[config.mk]
export PLATFORM = ihp-sg13g2
export DESIGN_NAME = iccm_boot_loader
export DESIGN_NICKNAME = d
export VERILOG_FILES = /design/src/rtl/iccm_boot_loader.sv
export SDC_FILE = /design/constraint.sdc
export NUM_CORES = 1
export LEC_CHECK = 0
export BUFFER_PORTS_ARGS = -buffer_cell sg13g2_buf_2
export CORE_MARGIN = 18
export CORE_UTILIZATION = 50
export CTS_CLUSTER_SIZE = 6
export DETAILED_ROUTE_END_ITERATION = 10
export GPL_TIMING_DRIVEN = 0
export PLACE_DENSITY = 0.85
export RECOVER_POWER = 100
export SLEW_MARGIN = 20
export SYNTH_ARGS = -nofsm -noshare
export SYNTH_HDL_FRONTEND = slang
export SYNTH_SLANG_ARGS = --single-unit
[constraint.sdc]
create_clock -name clock -period 2.8 [get_ports clock]
set_clock_uncertainty 0.2 [all_clocks]
set_input_delay 0.56 -clock clock [delete_from_list [all_inputs] [get_ports clock]]
set_output_delay 0.56 -clock clock [all_outputs]
set_load 0.005 [all_outputs]
[src/rtl/iccm_boot_loader.sv]
// ============================================================================
// Module      : iccm_boot_loader
// Description : Packs UART bytes MSB-first into 32-bit words and writes them
//               to sequential ICCM addresses; releases the core on terminator.
// Revision    : 1.0 - initial release
// ============================================================================
`default_nettype none

module iccm_boot_loader #(
    parameter int          ADDR_WIDTH = 12,
    parameter int          DATA_WIDTH = 32,
    parameter logic [31:0] END_WORD   = 32'h0000_0FFF
) (
    input  logic                  clock,
    input  logic                  reset,
    input  logic                  rx_dv_i,
    input  logic [7:0]            rx_byte_i,
    output logic                  we_o,
    output logic [ADDR_WIDTH-1:0] addr_o,
    output logic [DATA_WIDTH-1:0] wdata_o,
    output logic                  core_reset_o,
    output logic                  done_o,
    output logic                  err_o
);

    localparam logic [0:0]            c_LOAD     = 1'b0;
    localparam logic [0:0]            c_DONE     = 1'b1;
    localparam logic [ADDR_WIDTH-1:0] c_ADDR_MAX = {ADDR_WIDTH{1'b1}};
    localparam logic [1:0]            c_LAST_BYTE = 2'd3;

    logic [0:0]            r_state;
    logic [0:0]            w_state_nxt;
    logic [1:0]            r_byte_cnt;
    logic [23:0]           r_shift;
    logic                  r_we;
    logic [ADDR_WIDTH-1:0] r_addr;
    logic [DATA_WIDTH-1:0] r_wdata;
    logic                  r_err;

    logic [31:0]           w_word;
    logic                  w_word_done;
    logic                  w_is_end;
    logic                  w_cap_hit;

    assign w_word      = {r_shift, rx_byte_i};
    assign w_word_done = (r_state == c_LOAD) && rx_dv_i && (r_byte_cnt == c_LAST_BYTE);
    assign w_is_end    = (w_word == END_WORD);
    // Write landing on the last address: memory is full, stop accepting words.
    assign w_cap_hit   = (r_state == c_LOAD) && r_we && (r_addr == c_ADDR_MAX);

    // State register
    always_ff @(posedge clock) begin
        if (reset) begin
            r_state <= c_LOAD;
        end else begin
            r_state <= w_state_nxt;
        end
    end

    // Next-state logic
    always_comb begin
        w_state_nxt = r_state;
        case (r_state)
            c_LOAD: begin
                if (w_cap_hit || (w_word_done && w_is_end)) begin
                    w_state_nxt = c_DONE;
                end
            end
            c_DONE:  w_state_nxt = c_DONE;
            default: w_state_nxt = c_LOAD;
        endcase
    end

    // Output decode
    always_comb begin
        core_reset_o = 1'b1;
        done_o       = 1'b0;
        case (r_state)
            c_LOAD: begin
                core_reset_o = 1'b1;
                done_o       = 1'b0;
            end
            c_DONE: begin
                core_reset_o = 1'b0;
                done_o       = 1'b1;
            end
            default: begin
                core_reset_o = 1'b1;
                done_o       = 1'b0;
            end
        endcase
    end

    // Byte assembly and write port; wdata is held apart from the shifter so
    // bytes arriving during a write pulse cannot disturb the word in flight.
    always_ff @(posedge clock) begin
        if (reset) begin
            r_byte_cnt <= 2'd0;
            r_shift    <= 24'd0;
            r_we       <= 1'b0;
            r_addr     <= '0;
            r_wdata    <= '0;
            r_err      <= 1'b0;
        end else begin
            r_we <= 1'b0;
            if (r_we && (r_addr != c_ADDR_MAX)) begin
                r_addr <= r_addr + 1'b1;
            end
            if (w_cap_hit) begin
                r_err <= 1'b1;
            end else if ((r_state == c_LOAD) && rx_dv_i) begin
                if (r_byte_cnt != c_LAST_BYTE) begin
                    r_shift    <= w_word[23:0];
                    r_byte_cnt <= r_byte_cnt + 2'd1;
                end else begin
                    r_byte_cnt <= 2'd0;
                    if (!w_is_end) begin
                        r_we    <= 1'b1;
                        r_wdata <= w_word[DATA_WIDTH-1:0];
                    end
                end
            end
        end
    end

    assign we_o    = r_we;
    assign addr_o  = r_addr;
    assign wdata_o = r_wdata;
    assign err_o   = r_err;

endmodule

`default_nettype wire

==> results of run 1 <==
==> tightest hold or removal path, cell delays in order, from the launching register on <==
cell and delay [ns]:
dfrbpq_1 0.18, a21oi_1 0.04, nor2_1 0.03
==> path summary, 6_finish.rpt <==
check	to	slack, ns
worst max-delay path	r_shift[16]$_SDFFE_PP0P_	0.60
worst min-delay path	err_o$_SDFFE_PP0P_	0.09
worst max register to register	r_shift[16]$_SDFFE_PP0P_	0.60
worst min register to register	err_o$_SDFFE_PP0P_	0.09
==> flip-flops by register name, summed over array words and instances (netlist names) <==
signal / flops
r_byte_cnt: 2
err_o: 1
addr_o: 12
wdata_o: 32
we_o: 1
r_shift: 24
r_state: 1
==> Yosys cell counts <==
library cell	number	area share
nor2b_1	65	0.095
nor2_1	19	0.022
buf_1	9	0.010
tiehi	1	0.0012
nand3b_1	1	0.0020
nor3_2	1	0.0026
nand2b_1	4	0.0058
dfrbpq_1	73	0.57
mux2_2	16	0.051
nand2_1	4	0.0047
nor3_1	10	0.015
xor2_1	3	0.0070
nand3_1	4	0.0058
nand4_1	8	0.014
buf_8	5	0.019
nor4_1	6	0.010
o21ai_1	1	0.0015
inv_1	6	0.0052
mux2_1	40	0.12
nand2_2	1	0.0017
nor4_2	1	0.0035
and4_1	1	0.0023
or4_1	2	0.0047
a21oi_1	3	0.0044
or2_2	1	0.0017
xnor2_1	8	0.019
==> cell families (layout without fill, tap and decap cells) <==
| group | after synthesis | after routing | synth area share |
|---|---|---|---|
| and+or+nand+nor | 128 | 128 | 0.191 |
| AOI/OAI and AO/OA | 4 | 4 | 0.00583 |
| xor gates and xnor gates | 11 | 11 | 0.0256 |
| muxes | 56 | 56 | 0.168 |
| buffers and inverters | 20 | 115 | 0.0347 |
| other | 1 | 73 | 0.00117 |
| DFF | 73 | 73 | 0.574 |
==> layout make-up <==
cell class                 instances  area, µm²  area share
multi-input combinational        199       2410       0.314
sequential                        73       3580       0.467
buffer                            14        151      0.0197
tie                               73        530      0.0692
clock inverter                     7       38.1     0.00498
inverter                           6       32.7     0.00426
timing repair buffer              71        532      0.0694
clock buffer                      17        392      0.0512
==> metrics by stage <==
stage	utilization	instances	power (µW)	area, µm²
floorplan	-	365	1520	6750
global placement	0.595	422	1540	7270
detailed placement	0.604	436	1550	7370
CTS	0.639	460	2270	7800
global route	0.627	460	2320	7660
finish	0.627	460	2250	7660
==> power by group through the flow <==
stage	sequential [µW]	clock, µW	combinational (µW)
after global routing	1440	782	100
after detailed placement	1450	0	93.1
after floorplan	1450	0	68.3
after CTS	1440	734	93.3
final	1440	716	90.6
after global placement	1450	0	86.6
==> routing by layer <==
metal	vias up	GRT usage	routed length, µm
Metal1	1312	-	-
Metal2	1085	0.186	5990
Metal5	-	0	0
Metal3	44	0.116	4840
Metal4	0	0.000851	259
==> flow_metrics.env, run 1 <==
export IMPL_place_ws_ns=0.611
export IMPL_switching_share=0.148
export IMPL_power_frac_seq=0.641
export IMPL_fanout_violations=1
export IMPL_layout_common_cells="buf_1, dfrbpq_1, tiehi"
export IMPL_synth_seq_cells=73
export IMPL_coreArea_um2=12200
export IMPL_drtAntennaViolNets=0
export IMPL_viasPerCell=5.31
export IMPL_ys_seq_area_frac=0.574
export IMPL_cp_arrival_ns=2.21
export IMPL_tritoncts="built"
export IMPL_finalSetupViolCount=0
export IMPL_syn_area_um2=6230
export IMPL_pwr_share_comb=0.040
export IMPL_hold_path_startpoint="err_o$_SDFFE_PP0P_"
export IMPL_synth_cells=293
export IMPL_tap_cells=0
export IMPL_drt_wl_total_um=11100
export IMPL_cts_made_buffers=17
export IMPL_syn_avg_cell_area_um2=21.3
export IMPL_holdPathStages=2
export IMPL_fmax_mhz=454
export IMPL_cp_common_cell="buf_1"
export IMPL_firstDrtPassIters=4
export IMPL_rsz0062_at_grt="no"
export IMPL_yosys_warnings=1
export IMPL_hold_viol=0
export IMPL_dp_hpwl_um=8940
export IMPL_cap_violations=0
export IMPL_grt_ovfl_total=0
export IMPL_synth_distinct_cells=26
export IMPL_worst_r2r_cell_count=7
export IMPL_cp_max_fo=8
export IMPL_cts_max_level=4
export IMPL_grt_use_total=0.0737
export IMPL_end_kind="flop"
export IMPL_cts_root_buf="buf_4"
export IMPL_vias=2441
export IMPL_n_antenna_cell=0
export IMPL_port_buffers=57
export IMPL_tightest_slew_ns=0.704
export IMPL_required_ns=2.81
export IMPL_ir_worst_vdd_mv=1.70
export IMPL_cp_top_family="simple AND/OR/NAND/NOR gates"
export IMPL_area_growth_pct=23.0
export IMPL_post_cts_setup_buffer_count=0
export IMPL_power_density_nw_per_um2=293
export IMPL_tns_ns=0
export IMPL_die_x_um=148
export IMPL_gp_congestion=0.499
export IMPL_setup_ws_ns=0.597
export IMPL_crit_slowest_cell="nor4_1"
export IMPL_path_depth=7
export IMPL_grt_pass1_vias=2588
export IMPL_wire_per_inst_um=24.1
export IMPL_hold_ws_ns=0.0863
export IMPL_drc=0
export IMPL_leakage_uw=0.319
export IMPL_drive_above_1_share=0.100
export IMPL_status="finished with violations"
export IMPL_rr_startpoint="addr_o[7]$_SDFFE_PP0P_"
export IMPL_cts_clk_slew_worst_paths_ns=0.03
export IMPL_io_pins=59
export IMPL_grt_pass1_wl_um=17500
export IMPL_critical_path_buf_inv_count=2
export IMPL_cts_resized=0
export IMPL_die_h_um=148
export IMPL_clock_sinks=73
export IMPL_ctsHoldBuffers=0
export IMPL_hp_class="flop to flop"
export IMPL_clock_latency_ns=0.33
export IMPL_grt_start_max_net_pins=17
export IMPL_nFillCells=647
export IMPL_clkPwrFrac=0.319
export IMPL_startpoint_type="flop"
export IMPL_crit_type="flop to flop"
export IMPL_dieArea_um2=21800
export IMPL_fin_crit_sh=0.787
export IMPL_rows=29
export IMPL_final_nets=466
export IMPL_p_int_uw=1910
export IMPL_min_period_ns=2.20
export IMPL_maxSlewViolCount=0
export IMPL_critical_path_max_stage_delay_ns=0.49
export IMPL_maxSlewHeadroom=0.719
export IMPL_initial_core_util=0.510
export IMPL_path_cells="nand4_1, nor4_1, nor2_1, nand2_1, buf_1, buf_1, mux2_1"
export IMPL_cp_startpoint="addr_o[7]$_SDFFE_PP0P_"
export IMPL_violations="fanout limit"
export IMPL_antenna_found_initial=0
export IMPL_drt_iter0_drc=158
export IMPL_cts_buffer_depth=2
export IMPL_p_sw_uw=333
Note: power is estimated with default switching activity, not from simulation.
==> inputs of run 2 (changes only) <==
- ABC_AREA: unset -> 1
- PLACE_DENSITY: 0.85 -> 0.84
- clock period: 2.8 -> 2.1 ns (I/O delays scaled with it)
==> run 2 against run 1 <==
Net effect:
- register-to-register slack lost 0.31 ns
- core utilization decreased by 0.077 points
- sequential cell count unchanged
- non-clock buffer count increased by 21
- synthesized area grew 5.9%
- largest cell class unchanged
- the run still ends with fanout limit unresolved
- cell count is 38% higher
- final area grew 6.0%
- global-route usage increased by 0.87 points
- via count rose by 34%
- highest routed layer unchanged
- synthesized cell count up 56%
==> flow_metrics.env, run 2 <==
export IMPL_status="finished with violations"
export IMPL_violations="fanout limit"
export IMPL_synth_largest_area_cell="dfrbpq_1"
export IMPL_drtAntennaViolNets=0
export IMPL_cts_root_buf="buf_4"
export IMPL_min_period_ns=1.81
export IMPL_die_x_um=151
export IMPL_largest_reg_flops=32
export IMPL_synthMostInstantiatedCell="nand2_1"
export IMPL_cts_clk_slew_worst_paths_ns=0.03
export IMPL_yosys_warnings=1
export IMPL_cts_max_level=4
export IMPL_die_h_um=151
export IMPL_place_ws_ns=0.0892
export IMPL_fin_crit_sh=0.863
export IMPL_critical_path_buf_inv_count=5
export IMPL_tns_ns=0
export IMPL_rsz0062_at_grt="no"
export IMPL_critical_path_max_stage_delay_ns=0.17
export IMPL_synth_area_leaders="dfrbpq_1, nand2_1, nor2_1"
export IMPL_hold_viol=0
export IMPL_n_antenna_cell=0
export IMPL_synth_distinct_cells=21
export IMPL_syn_area_um2=6600
export IMPL_fin_total_pwr_uw=3090
export IMPL_tap_cells=0
export IMPL_gp_congestion=0.476
export IMPL_crit_slowest_cell="dfrbpq_1"
export IMPL_hp_class="flop to flop"
export IMPL_cp_arrival_ns=1.83
export IMPL_yosys_top_cells_count="nand2_1, nor2_1, dfrbpq_1, nand3_1, inv_1"
export IMPL_synth_seq_cells=73
export IMPL_maxSlewHeadroom=0.861
export IMPL_ctsHoldBuffers=0
export IMPL_cts_made_buffers=17
export IMPL_drive_above_1_share=0.0521
export IMPL_ys_dominant_reg_cell="dfrbpq_1"
export IMPL_leakage_uw=0.329
export IMPL_required_ns=2.12
export IMPL_fanout_violations=1
export IMPL_clock_latency_ns=0.33
export IMPL_firstDrtPassIters=4
export IMPL_finalSetupViolCount=0
export IMPL_final_common_cell="buf_1"
export IMPL_viasPerCell=5.17
export IMPL_synth_top_cell_area_share=0.542
export IMPL_tritoncts="built"
export IMPL_grt_ovfl_total=0
export IMPL_antenna_found_initial=0
export IMPL_maxSlewViolCount=0
export IMPL_clock_sinks=73
export IMPL_syn_avg_cell_area_um2=14.4
export IMPL_grt_pass1_wl_um=20800
export IMPL_layout_common_cells="buf_1, nand2_1, nor2_1"
export IMPL_tightest_slew_ns=0.349
export IMPL_initial_core_util=0.509
export IMPL_fmax_mhz=552
export IMPL_grt_pass1_vias=3282
export IMPL_final_nets=640
export IMPL_port_buffers=58
export IMPL_grt_start_max_net_pins=17
export IMPL_drc=0
export IMPL_placed_cell_area_um2=7810
export IMPL_r2r_setup_slack_ns=0.29
export IMPL_path_cells="inv_1, nand4_1, nor2_1, nand2_1, nor2_1, nor2b_1, buf_1, and2_1, buf_4, buf_1, buf_1, nor2_1, nor2_1"
export IMPL_dp_hpwl_um=10300
export IMPL_multi_input_area_um2=2540
export IMPL_coreArea_um2=13000
export IMPL_cp_common_cell="nor2_1"
export IMPL_cts_resized=0
export IMPL_power_density_nw_per_um2=381
export IMPL_final_cell_area_um2=8120
export IMPL_area_growth_pct=23.1
export IMPL_io_pins=59
export IMPL_post_cts_setup_buffer_count=0
export IMPL_ys_seq_area_frac=0.542
export IMPL_rows=30
export IMPL_cap_violations=0
export IMPL_dieArea_um2=22800
export IMPL_nFillCells=737
export IMPL_ir_worst_vdd_mv=3.58
export IMPL_drt_wl_total_um=12900
export IMPL_startpoint_type="flop"
export IMPL_cp_max_fo=8
export IMPL_hold_ws_ns=0.0892
export IMPL_synth_cells=457
export IMPL_vias=3275
export IMPL_end_kind="flop"
export IMPL_crit_type="flop to flop"
export IMPL_cp_top_family="simple AND/OR/NAND/NOR gates"
export IMPL_wire_per_inst_um=20.3
export IMPL_setup_ws_ns=0.287
export IMPL_cts_buffer_depth=2
export IMPL_grt_use_total=0.0824
export IMPL_regArea_um2=3580
export IMPL_drt_iter0_drc=179
==> run 2: changes by cell type after synthesis, sizes merged, moves of 3 or more <==
cell,previous run,this run
nor2,19,92
nor4,7,0
nand2b,4,1
xnor2,8,0
buf,14,25
nand3,4,64
mux2,56,0
inv,6,44
a21oi,3,10
nand2,5,94
and2,0,5
nand4,8,4
nor2b,65,31
xor2,3,0
==> run 2: worst paths after layout <==
kind	depth (start not counted)	start	to
worst min-delay path	2	err_o$_SDFFE_PP0P_	err_o$_SDFFE_PP0P_
worst min register to register	2	err_o$_SDFFE_PP0P_	err_o$_SDFFE_PP0P_
worst max register to register	13	r_shift[5]$_SDFFE_PP0P_	wdata_o[17]$_SDFFE_PP0P_
worst max-delay path	13	r_shift[5]$_SDFFE_PP0P_	wdata_o[17]$_SDFFE_PP0P_
==> run 2: metrics by stage <==
| stage | std cells | utilization |
|---|---|---|
| 2_1_floorplan | 529 | - |
| 3_3_place_gp | 587 | 0.590 |
| 3_5_place_dp | 610 | 0.603 |
| 4_1_cts | 634 | 0.636 |
| 5_1_grt | 634 | 0.627 |
| 6_report | 634 | 0.627 |
==> run 2: layer usage <==
layer   global-route usage  vias up  wire length (µm)
Metal2               0.223     1408              7110
Metal4                   0        0               556
Metal1                   -     1765                 -
Metal5                   0        -                 0
Metal3               0.118      102              5230
==> run 2: layout make-up <==
class | instances | area share
Sequential cell | 73 | 0.441
Multi-Input combinational cell | 314 | 0.313
Timing Repair Buffer | 81 | 0.0747
Tie cell | 73 | 0.0653
Clock buffer | 17 | 0.0483
Inverter | 44 | 0.0295
Buffer | 25 | 0.0241
Clock inverter | 7 | 0.00469
==> run 2: cells by family (layout without fill, tap and decap cells) <==
family                 count (synthesis)  count (layout)  share of synthesized area
AO/OA/AOI/OAI                         13              13                     0.0193
buffers and inverters                 69             174                     0.0691
flip-flops                            73              73                      0.542
other                                  1              73                    0.00110
AND/OR/NAND/NOR                      301             301                      0.368
==> run 2: report_power, final <==
group          switching (µW)  internal [µW]
clock network             377            584
logic                     115           67.7
registers                12.3           1940
==> run 2: worst reg2reg max path, stage by stage (launching register included) <==
cell,delay [ns]
dfrbpq_1,0.17
inv_1,0.09
nand4_1,0.17
nor2_1,0.12
nand2_1,0.07
nor2_1,0.12
nor2b_1,0.06
buf_1,0.13
and2_1,0.10
buf_4,0.09
buf_1,0.10
buf_1,0.15
nor2_1,0.08
nor2_1,0.05
==> inputs of run 3 (changes only) <==
- CORE_MARGIN: 18 -> unset
==> run 3 against run 2 <==
Net effect:
- the run still ends with fanout limit unresolved
- via count shrank 1.8%
- clock-buffer cell count is the same
- largest power group unchanged
- clock power is essentially flat
- routed wire length shrank 1.8%
- core utilization is essentially flat
==> flow_metrics.env, run 3 (synthesis gave the netlist of run 2 again) <==
export IMPL_die_x_um=150
export IMPL_grt_pass1_wl_um=20700
export IMPL_tap_cells=0
export IMPL_cts_max_level=4
export IMPL_grt_start_max_net_pins=17
export IMPL_area_growth_pct=23.0
export IMPL_hold_viol=0
export IMPL_rr_startpoint="addr_o[2]$_SDFFE_PP0P_"
export IMPL_initial_core_util=0.509
export IMPL_cap_violations=0
export IMPL_hold_end="addr_o[10]$_SDFFE_PP0P_"
export IMPL_maxSlewViolCount=0
export IMPL_holdPathStages=3
export IMPL_dp_hpwl_um=10100
export IMPL_hp_class="input pin to flop"
export IMPL_reg2reg_to="wdata_o[12]$_SDFFE_PP0P_"
export IMPL_min_period_ns=1.87
export IMPL_final_common_cell="buf_1"
export IMPL_cp_arrival_ns=1.89
export IMPL_ctsHoldBuffers=0
export IMPL_wire_per_inst_um=20.0
export IMPL_cts_resized=0
export IMPL_violations="fanout limit"
export IMPL_fanout_violations=1
export IMPL_tns_ns=0
export IMPL_die_h_um=150
export IMPL_crit_type="flop to flop"
export IMPL_grt_ovfl_total=0
export IMPL_required_ns=2.12
export IMPL_status="finished with violations"
export IMPL_tritoncts="built"
export IMPL_coreArea_um2=13000
export IMPL_largest_reg_flops=32
export IMPL_clock_latency_ns=0.34
export IMPL_cp_max_fo=8
export IMPL_setup_ws_ns=0.227
export IMPL_tightest_slew_ns=0.360
export IMPL_r2r_setup_slack_ns=0.23
export IMPL_drc=0
export IMPL_final_nets=640
export IMPL_gp_congestion=0.484
export IMPL_fmax_mhz=534
export IMPL_dieArea_um2=22500
export IMPL_drt_wl_total_um=12700
export IMPL_worst_r2r_cell_count=11
export IMPL_rsz0062_at_grt="no"
export IMPL_power_density_nw_per_um2=381
export IMPL_grt_pass1_vias=3403
export IMPL_n_antenna_cell=0
export IMPL_cts_made_buffers=17
export IMPL_fin_crit_sh=0.892
export IMPL_post_cts_setup_buffer_count=0
export IMPL_startpoint_type="flop"
export IMPL_end_kind="flop"
export IMPL_fin_util=0.626
export IMPL_port_buffers=58
export IMPL_maxSlewHeadroom=0.856
export IMPL_drt_iter0_drc=147
export IMPL_hold_path_startpoint="reset"
export IMPL_clock_sinks=73
export IMPL_io_pins=59
export IMPL_hold_ws_ns=0.0757
export IMPL_cts_buffer_depth=2
export IMPL_cts_clk_slew_worst_paths_ns=0.03
export IMPL_ir_worst_vdd_mv=4.15
export IMPL_leakage_uw=0.327
export IMPL_grt_use_total=0.0820
export IMPL_vias=3215
export IMPL_firstDrtPassIters=4
export IMPL_place_ws_ns=0.0993
export IMPL_cts_root_buf="buf_4"
export IMPL_layout_common_cells="buf_1, nand2_1, nor2_1"
export IMPL_antenna_found_initial=0
export IMPL_viasPerCell=5.07
export IMPL_drive_above_1_share=0.0521
export IMPL_rows=30
export IMPL_finalSetupViolCount=0
export IMPL_drtAntennaViolNets=0
[run 3: cell types whose count changed in the layout (fill, tap and decap cells not counted)]
cell | before | now
nor3_2 | 1 | 0
nor3_1 | 9 | 10
buf_1 | 94 | 93
buf_2 | 10 | 11
[run 3: worst max-delay path by stage]
stage	slack [ns]	start	to	depth (start not counted)
3_5_place_dp	0.1	rx_byte_i[5]	wdata_o[18]$_SDFFE_PP0P_	13
5_1_grt	0.07	addr_o[2]$_SDFFE_PP0P_	wdata_o[16]$_SDFFE_PP0P_	11
3_3_place_gp	0.28	rx_byte_i[5]	wdata_o[8]$_SDFFE_PP0P_	12
2_1_floorplan	0.62	rx_byte_i[3]	wdata_o[0]$_SDFFE_PP0P_	11
6_report	0.23	addr_o[2]$_SDFFE_PP0P_	wdata_o[12]$_SDFFE_PP0P_	11
4_1_cts	0.30	r_shift[5]$_SDFFE_PP0P_	wdata_o[18]$_SDFFE_PP0P_	13
[run 3: per-layer routing]
layer	routed length [µm]	share of wire	GRT usage
Metal2	7030	0.56	0.214
Metal3	5150	0.41	0.124
Metal4	417	0.033	0
Metal5	65	0.0051	0
[run 3: critical path, cell delays in order (launching register included)]
cell,delay (ns)
dfrbpq_1,0.21
nand2_1,0.08
nor2_2,0.12
nand3_1,0.13
nor3_1,0.19
nor2_1,0.22
and2_1,0.13
buf_4,0.09
buf_1,0.10
buf_1,0.15
nor2_1,0.08
nor2_1,0.05
[run 3: cell type report]
type / instances / area, µm²
Buffer: 25 / 198
Fill cell: 740 / 4840
Sequential cell: 73 / 3580
Multi-Input combinational cell: 314 / 2530
Timing Repair Buffer: 81 / 606
Clock inverter: 7 / 38.1
Clock buffer: 17 / 392
Tie cell: 73 / 530
Inverter: 44 / 240
[run 3: report_power, final]
part           internal, µW  total, µW  switching (µW)
registers              1940       1950            12.8
clock network           584        959             375
logic                  67.9        182             114
[run 3: stage by stage]
| stage | power [µW] | std cells | cell area [µm²] |
|---|---|---|---|
| after detailed placement | 2150 | 610 | 7810 |
| after global placement | 2140 | 587 | 7640 |
| after CTS | 3110 | 634 | 8240 |
| final | 3090 | 634 | 8110 |
| after floorplan | 2090 | 529 | 7120 |
| after global routing | 3200 | 634 | 8110 |
